File: src/rtl/lsu_pkg.sv
// Load/store unit shared definitions.
// Size encodings and FSM state type.
package lsu_pkg;

    localparam logic [1:0] SZ_BYTE = 2'b00;
    localparam logic [1:0] SZ_HALF = 2'b01;
    localparam logic [1:0] SZ_WORD = 2'b10;

    typedef enum logic [1:0] {
        IDLE = 2'b00,
        RD   = 2'b01,
        WR   = 2'b10,
        RESP = 2'b11
    } lsu_state_t;

endpackage

File: src/rtl/lsu_lane_align.sv
// Byte/half lane extraction with extension,
// and sub-word merge for read-modify-write.
module lsu_lane_align
    import lsu_pkg::*;
(
    input  logic [31:0] rd_word,
    input  logic [1:0]  addr_lo,
    input  logic [1:0]  size,
    input  logic        is_unsigned,
    input  logic [31:0] wdata,
    output logic [31:0] load_data,
    output logic [31:0] merge_data
);

    logic [4:0]  sh_b;
    logic [4:0]  sh_h;
    logic [7:0]  b_val;
    logic [15:0] h_val;
    logic [31:0] b_mask;
    logic [31:0] h_mask;

    assign sh_b   = {addr_lo, 3'b000};
    assign sh_h   = {addr_lo[1], 4'b0000};
    assign b_val  = 8'(rd_word >> sh_b);
    assign h_val  = 16'(rd_word >> sh_h);
    assign b_mask = 32'h0000_00ff << sh_b;
    assign h_mask = 32'h0000_ffff << sh_h;

    // Select lane by size; size 11 behaves as word
    always_comb begin
        load_data  = rd_word;
        merge_data = wdata;
        unique case (1'b1)
            size[1]: begin
                load_data  = rd_word;
                merge_data = wdata;
            end
            size == SZ_HALF: begin
                load_data  = {{16{~is_unsigned & h_val[15]}}, h_val};
                merge_data = (rd_word & ~h_mask)
                           | ({16'h0, wdata[15:0]} << sh_h);
            end
            size == SZ_BYTE: begin
                load_data  = {{24{~is_unsigned & b_val[7]}}, b_val};
                merge_data = (rd_word & ~b_mask)
                           | ({24'h0, wdata[7:0]} << sh_b);
            end
            default: begin
                load_data  = rd_word;
                merge_data = wdata;
            end
        endcase
    end

endmodule

File: src/rtl/load_store_unit.sv
// Load/store unit: one request at a time,
// sub-word stores done as read-modify-write.
module load_store_unit
    import lsu_pkg::*;
#(
    parameter int MEM_WORDS = 256
) (
    input  logic        clk,
    input  logic        rst,
    input  logic        req_valid,
    output logic        req_ready,
    input  logic        req_write,
    input  logic [1:0]  req_size,
    input  logic        req_unsigned,
    input  logic [31:0] req_addr,
    input  logic [31:0] req_wdata,
    output logic        resp_valid,
    output logic [31:0] resp_rdata,
    output logic        resp_error,
    output logic [31:0] mem_address,
    output logic [31:0] mem_write_data,
    output logic        mem_write,
    output logic        mem_read,
    input  logic [31:0] mem_read_data
);

    localparam logic [31:0] MEM_LIMIT = 32'(MEM_WORDS);

    lsu_state_t  state;
    logic        cap_write;
    logic        cap_unsigned;
    logic [1:0]  cap_size;
    logic [1:0]  cap_lane;
    logic [31:0] cap_wdata;
    logic [31:0] load_data;
    logic [31:0] merge_data;
    logic        req_err;
    logic        req_word;

    assign req_word  = req_size[1];
    assign req_ready = (state == IDLE) && !rst;

    // Flag misaligned or out-of-range requests
    always_comb begin
        req_err = 1'b0;
        if (req_size == SZ_HALF && req_addr[0])
            req_err = 1'b1;
        if (req_word && req_addr[1:0] != 2'b00)
            req_err = 1'b1;
        if ({2'b00, req_addr[31:2]} >= MEM_LIMIT)
            req_err = 1'b1;
    end

    lsu_lane_align u_align (
        .rd_word     (mem_read_data),
        .addr_lo     (cap_lane),
        .size        (cap_size),
        .is_unsigned (cap_unsigned),
        .wdata       (cap_wdata),
        .load_data   (load_data),
        .merge_data  (merge_data)
    );

    // Request sequencing with registered memory/response outputs
    always_ff @(posedge clk or posedge rst) begin
        if (rst) begin
            state          <= IDLE;
            cap_write      <= 1'b0;
            cap_unsigned   <= 1'b0;
            cap_size       <= 2'b00;
            cap_lane       <= 2'b00;
            cap_wdata      <= 32'h0;
            resp_valid     <= 1'b0;
            resp_rdata     <= 32'h0;
            resp_error     <= 1'b0;
            mem_address    <= 32'h0;
            mem_write_data <= 32'h0;
            mem_write      <= 1'b0;
            mem_read       <= 1'b0;
        end else begin
            case (state)
                IDLE: begin
                    if (req_valid) begin
                        cap_write    <= req_write;
                        cap_unsigned <= req_unsigned;
                        cap_size     <= req_size;
                        cap_lane     <= req_addr[1:0];
                        cap_wdata    <= req_wdata;
                        if (req_err) begin
                            state      <= RESP;
                            resp_valid <= 1'b1;
                            resp_error <= 1'b1;
                        end else if (!req_write || !req_word) begin
                            state       <= RD;
                            mem_read    <= 1'b1;
                            mem_address <= {2'b00, req_addr[31:2]};
                        end else begin
                            state          <= WR;
                            mem_write      <= 1'b1;
                            mem_address    <= {2'b00, req_addr[31:2]};
                            mem_write_data <= req_wdata;
                        end
                    end
                end
                RD: begin
                    mem_read <= 1'b0;
                    if (cap_write) begin
                        state          <= WR;
                        mem_write      <= 1'b1;
                        mem_write_data <= merge_data;
                    end else begin
                        state       <= RESP;
                        mem_address <= 32'h0;
                        resp_valid  <= 1'b1;
                        resp_rdata  <= load_data;
                    end
                end
                WR: begin
                    state          <= RESP;
                    mem_write      <= 1'b0;
                    mem_address    <= 32'h0;
                    mem_write_data <= 32'h0;
                    resp_valid     <= 1'b1;
                end
                RESP: begin
                    state      <= IDLE;
                    resp_valid <= 1'b0;
                    resp_error <= 1'b0;
                    resp_rdata <= 32'h0;
                end
                default: state <= IDLE;
            endcase
        end
    end

endmodule

File: config.mk
export PLATFORM = ihp-sg13g2
export DESIGN_NAME = load_store_unit
export DESIGN_NICKNAME = d
export VERILOG_FILES = /design/src/rtl/lsu_pkg.sv /design/src/rtl/lsu_lane_align.sv /design/src/rtl/load_store_unit.sv
export SDC_FILE = /design/constraint.sdc
export NUM_CORES = 1
export LEC_CHECK = 0
export BUFFER_PORTS_ARGS = -buffer_cell sg13g2_buf_2
export CAP_MARGIN = 10
export CORE_ASPECT_RATIO = 1.75
export CORE_MARGIN = 25
export CORE_UTILIZATION = 30
export DETAILED_ROUTE_END_ITERATION = 10
export SLEW_MARGIN = 10
export SYNTH_ARGS = -nofsm -noshare
export SYNTH_HDL_FRONTEND = slang
export SYNTH_HIERARCHICAL = 1
export SYNTH_SLANG_ARGS = --single-unit
File: constraint.sdc
create_clock -name clk -period 4.6 [get_ports clk]
set_clock_uncertainty 0.2 [all_clocks]
set_input_delay 0.92 -clock clk [delete_from_list [all_inputs] [get_ports clk]]
set_output_delay 0.92 -clock clk [all_outputs]
set_load 0.01 [all_outputs]
==> results of run 1 <==
stage by stage:
step / util / total power, mW / worst slack (ps)
floorplan: - / 3.95 / 916
global placement: 0.346 / 4.48 / 1740
detailed placement: 0.346 / 4.50 / 1680
CTS: 0.381 / 5.99 / 2080
global route: 0.381 / 6.28 / 1970
finish: 0.381 / 5.94 / 2090
sequential cells by signal, summed over array words and instances, names as in the netlist:
| name | flops |
|---|---|
| state | 2 |
| cap_write | 1 |
| resp_rdata | 32 |
| cap_unsigned | 1 |
| mem_read | 1 |
| cap_wdata | 32 |
| cap_size | 2 |
| cap_lane | 2 |
| resp_error | 1 |
| mem_address | 30 |
| mem_write_data | 32 |
| mem_write | 1 |
| resp_valid | 1 |
worst max-delay path by stage:
stage | endpoint | start
2_1_floorplan | cap_lane[0] | rst
3_3_place_gp | mem_write_data[20] | req_addr[28]
3_5_place_dp | mem_write_data[22] | req_addr[28]
4_1_cts | mem_write_data[22] | req_addr[28]
5_1_grt | mem_write_data[22] | req_addr[28]
6_report | mem_write_data[22] | req_addr[28]
worst max-delay path, cell delays in order:
cell and delay, ps:
buf_2 60, or4_1 210, nor4_2 170, and4_1 270
a22oi_1 270, buf_1 260, buf_1 220, mux2_1 180
where the power goes:
group	internal (mW)	switching, mW
combinational	0.983	1.01
clock	1.04	0.438
sequential	2.25	0.213
total	4.27	1.66
cells by family after synthesis:
kind of cell	after synthesis	share of synthesized area
compound gates	173	0.141
flops	138	0.508
mux	134	0.183
simple gates	134	0.0885
buf+inv	132	0.0789
xor+xnor	1	0.00109
other cells	1	0.000545
metal layers:
| layer | vias to the layer above | GRT usage | routed length (um) |
|---|---|---|---|
| Metal1 | 3184 | - | - |
| Metal2 | 3041 | 0.188 | 19100 |
| Metal3 | 266 | 0.103 | 15300 |
| Metal4 | 3 | 0.00641 | 3020 |
| Metal5 | - | 0 | 32 |
placed cells by master (no fill, tap or decap):
cell type  netlist  routed
buf_2           12     201
a221oi_1         1       1
or2_1            2       2
buf_1           27      78
nor2b_2          2       2
inv_1           80      90
nor2_2           1       1
a21oi_1         14      14
nor4_1           4       4
a21o_1          32      32
nand4_1          2       2
and2_1          38      38
buf_8            4      33
nor2_1           9       9
nor2b_1         16      16
and4_1           1       1
inv_2            1       1
mux2_1         134     134
nor4_2           1       1
tielo            1       2
or4_1            1       1
nor3_2           1       1
a21oi_2          1       1
buf_16           3      16
dfrbpq_1       138     138
nor3_1           1       1
and3_1           2       2
a22oi_1         98      98
nand2_1         44      44
nand3_1          8       8
nand2b_1         1       1
o21ai_1         27      27
xnor2_1          1       1
layout make-up:
cell class | instances | area (sq um)
timing repair buffer | 279 | 2390
tie | 2 | 14.5
multi-input combinational | 442 | 5500
sequential | 138 | 6760
clock inverter | 10 | 54.4
fill | 2765 | 27000
inverter | 81 | 443
clock buffer | 49 | 1500
==> results.py, run 1 <==
metrics = {
    "run_status": {
        "status": "finished with violations",
        "violations": "max-fanout violations",
    },
    "timing": {
        "worst_slew_pin_slew_ps": 484,
        "hold_violations": 0,
        "worst_hold_slack_ps": 66.0,
        "period_minus_slack_ps": 2510,
        "max_freq_ghz": 0.398,
        "fin_crit_sh": 0.547,
        "slew_headroom": 0.807,
        "finalSetupTns_ps": 0,
        "setup_viol_count_final": 0,
        "drv_fanout": 1,
        "slew_viol_final": 0,
        "rsz0062_at_grt": "false",
    },
    "die": {
        "start_util": 0.305,
        "die-area_sq_mm": 0.0688,
        "dieWidth_um": 209,
        "die_y_um": 329,
        "core_area_sq_mm": 0.0437,
        "num_rows": 73,
        "io_pins": 204,
        "nWellTaps": 0,
    },
    "clocking": {
        "clk_latency_ps": 380,
        "htree_levels": 5,
        "ctsResizeCount": 0,
        "cts_setup_buffers": 0,
        "cts_root_buf": "buf_8",
        "ctsLongestPathBuffers": 3,
        "cts_tree": "built",
        "clock-sinks": 138,
        "path_clk_slew_ps": 20,
        "numCtsBuffers": 49,
        "postCtsHoldBufs": 0,
    },
    "global_routing": {
        "track_usage": 0.0717,
        "grt_pass1_vias": 6501,
        "grt-ovfl-total": 0,
        "antenna_found_initial": 0,
        "grt_max_degree": 17,
        "grt_pass1_wl_mm": 53.2,
    },
    "flow_run": {
        "max_cap_violations": 0,
    },
    "setup_path": {
        "required_ps": 4650,
        "worstSetupPathType": "primary input to flop",
        "r2r_slack_ps": 2430,
        "path_max_fanout": 8,
        "worst_ep_arrival_time_ps": 2570,
        "timing.rr.end": "mem_write_data[22]",
        "crit_path_end_kind": "flop",
        "reg2reg_depth": 7,
        "r2r-start": "state[0]",
        "critPathLaunchType": "primary input",
    },
    "route": {
        "routed_wl_mm": 37.5,
        "first_pass_iters": 5,
        "drt_iter0_markers": 505,
        "drcViolationCount": 0,
        "viasPerCell": 6.49,
        "wl_per_cell_um": 37.5,
        "antenna_left": 0,
        "vias": 6494,
    },
    "placement": {
        "io_buffers": 201,
        "place_hpwl_mm": 31.5,
        "gp_congestion": 0.543,
        "place_area_sq_mm": 0.0151,
        "place_inst": 942,
    },
    "cells_and_area": {
        "drive_gt1_frac": 0.257,
        "nNetsFinal": 1096,
        "instances_no_fill": 1001,
        "area_delta_synth_final_pct": 25.1,
        "fin_area_sq_mm": 0.0167,
        "diodes": 0,
    },
    "yosys": {
        "syn_avg_cell_area_sq_um": 18.7,
        "synth.area.top_cells": "dfrbpq_1 (51%), mux2_1 (18%), a22oi_1 (8.0%)",
        "synth_common_cells": "dfrbpq_1 (138), mux2_1 (134), a22oi_1 (98)",
        "yosysTopAreaCell": "dfrbpq_1",
        "synthDistinctLibCells": 34,
        "synth_area_sq_mm": 0.0133,
        "synth_top_area_share": 0.508,
        "synth_seq_cells": 138,
        "synthCells": 713,
        "yosys_warnings": 4,
        "synth.most_common_cell": "dfrbpq_1",
        "synth_ff_type": "dfrbpq_1",
        "seq_area_frac_synth": 0.508,
    },
    "pwr": {
        "power_density_mw_per_mm2": 356,
        "vdd_drop_max_v": 0.00413,
        "power_leakage_nw": 1800,
    },
    "min_path": {
        "min_path_cells": 1,
        "hold_start": "mem_address[17]",
        "hold_end": "mem_address[17]",
        "min-delay-path-class": "flop to flop",
    },
}
Power figures use the tool's default switching activity.
==> run 2, diff against run 1 <==
Clock period 4.6 ns to 2.5 ns, I/O delays scaled along.
==> run 2 against run 1 <==
  * The run still ends with max-fanout violations unresolved
  * Flip-flop and latch count unchanged
  * Cell count up 0.90%
  * Via count down 1.2%
  * Register-to-register slack worse by 1800 ps
  * Power up 84%
  * Clock power up 83%
  * Utilization up 0.19 points
  * Critical endpoint is now req_ready
  * Largest power group unchanged
==> results.py, run 2 (synthesis results as in run 1) <==
metrics = {
    "run_status": {
        "status": "finished with violations",
        "violations": "max-fanout violations",
    },
    "timing": {
        "hold_violations": 0,
        "drv_fanout": 1,
        "finalSetupTns_ps": 0,
        "rsz0062_at_grt": "false",
        "setup_viol_count_final": 0,
        "setup_slack_ps": 550,
        "max_freq_ghz": 0.513,
        "worst_slew_pin_slew_ps": 439,
        "slew_viol_final": 0,
        "slew_headroom": 0.825,
        "fin_crit_sh": 0.780,
        "period_minus_slack_ps": 1950,
    },
    "cells_and_area": {
        "drive_gt1_frac": 0.263,
        "instances_no_fill": 1010,
        "seq_area_sq_mm": 0.00676,
        "n_fill_cell": 2780,
        "nNetsFinal": 1105,
        "final_common_cell": "buf_2",
        "reg_top3": "cap_wdata (32), mem_write_data (32), resp_rdata (32)",
        "area_delta_synth_final_pct": 25.8,
        "diodes": 0,
        "multiInputGateArea_sq_mm": 0.00550,
        "final_cell_mix": "buf_2 (209), dfrbpq_1 (138), mux2_1 (134), a22oi_1 (98), inv_1 (89)",
    },
    "global_routing": {
        "antenna_found_initial": 0,
        "grt-ovfl-total": 0,
        "grt_pass1_vias": 6376,
        "grt_pass1_wl_mm": 52.1,
        "track_usage": 0.0707,
        "grt_max_degree": 17,
    },
    "clocking": {
        "clk_latency_ps": 380,
        "ctsLongestPathBuffers": 3,
        "cts_root_buf": "buf_8",
        "path_clk_slew_ps": 20,
        "numCtsBuffers": 49,
        "cts_setup_buffers": 0,
        "htree_levels": 5,
        "clock-sinks": 138,
        "postCtsHoldBufs": 0,
        "cts_tree": "built",
        "ctsResizeCount": 0,
    },
    "pwr": {
        "seq_power_share": 0.414,
        "swShare": 0.279,
        "power_density_mw_per_mm2": 654,
        "combinationalPowerShare": 0.339,
        "clockPowerShare": 0.247,
        "p_int_mw": 7.89,
        "vdd_drop_max_v": 0.00711,
        "power_switching_mw": 3.06,
        "power_leakage_nw": 1790,
    },
    "die": {
        "die-area_sq_mm": 0.0688,
        "die_y_um": 329,
        "start_util": 0.305,
        "num_rows": 73,
        "dieWidth_um": 209,
        "io_pins": 204,
        "core_area_sq_mm": 0.0437,
        "nWellTaps": 0,
    },
    "setup_path": {
        "crit_path_end_kind": "primary output",
        "crit_buf_inv": 3,
        "required_ps": 1800,
        "cpMaxStageDelayCell": "dfrbpq_1",
        "cp_top_family": "buffers and inverters",
        "path_cells": "buf_1 > inv_1 > nand2_1 > nor2_1 > buf_2",
        "critPathLaunchType": "flop",
        "path_max_fanout": 6,
        "worstSetupPathType": "flop to primary output",
        "slowest_delay_ps": 220,
        "worst_ep_arrival_time_ps": 1250,
    },
    "flow_run": {
        "max_cap_violations": 0,
    },
    "route": {
        "first_pass_iters": 4,
        "route.metal4.wl_mm": 2.66,
        "drt_iter0_markers": 527,
        "dr_wl_metal3_mm": 14.7,
        "routed_wl_mm": 37.1,
        "wl_metal2_mm": 19.7,
        "drcViolationCount": 0,
        "wl_per_cell_um": 36.7,
        "vias": 6413,
        "antenna_left": 0,
        "viasPerCell": 6.35,
    },
    "min_path": {
        "min-delay-path-class": "flop to flop",
    },
    "placement": {
        "gp_congestion": 0.539,
        "place_hpwl_mm": 31.4,
        "place_inst": 951,
        "io_buffers": 201,
        "pre_cts_slack_ps": 308,
    },
}
[run 2: cell types whose count changed in the layout (fill, tap and decap cells not counted)]
cell   before  now
buf_1      78   79
buf_2     201  209
inv_1      90   89
inv_2       1    2
[run 2: cell type report]
cell class	instances	area share
Inverter	81	0.0265
Tie cell	2	0.000867
Sequential cell	138	0.404
Clock buffer	49	0.0898
Clock inverter	10	0.00325
Multi-Input combinational cell	442	0.328
Timing Repair Buffer	288	0.147
[run 2: final timing paths]
kind / start / endpoint / slack (ps) / depth (start not counted)
max in group asynchronous: rst / mem_write_data[5] / 1290 / 5
max reg2reg: cap_lane[1] / mem_write_data[26] / 640 / 10
min reg2reg: mem_address[25] / mem_address[25] / 70 / 1
min in group asynchronous: rst / cap_wdata[7] / 360 / 3
min: mem_address[25] / mem_address[25] / 70 / 1
max: state[0] / req_ready / 550 / 5
[run 2: power by group through the flow]
stage | logic, mW | registers, mW | clock network [mW]
3_5_place_dp | 3.74 | 4.56 | 0
3_3_place_gp | 3.70 | 4.55 | 0
5_1_grt | 4.09 | 4.61 | 2.85
2_1_floorplan | 2.74 | 4.51 | 0
4_1_cts | 3.75 | 4.55 | 2.74
6_report | 3.71 | 4.53 | 2.71
[run 2: routing by layer]
metal,part of all wire,track usage
Metal5,0,0
Metal4,0.072,0.00470
Metal3,0.40,0.0998
Metal2,0.53,0.189
[run 2: metrics by stage]
step / utilization / hold slack, ps / instance area, sq um / total power, mW
after floorplan: - / 81.1 / 13300 / 7.25
after CTS: 0.383 / 71.9 / 16700 / 11.0
final: 0.383 / 66.9 / 16700 / 10.9
after detailed placement: 0.347 / 63.8 / 15200 / 8.30
after global placement: 0.347 / 63.9 / 15200 / 8.25
after global routing: 0.383 / 54.7 / 16700 / 11.6
[run 2: worst reg2reg max path, stage delays in order (launching register included)]
cell and delay [ps]:
dfrbpq_1 230, buf_1 190, buf_1 190, buf_1 200, mux2_1 200, a22oi_1 80
o21ai_1 100, mux2_1 140, a22oi_1 80, inv_1 40, mux2_1 100
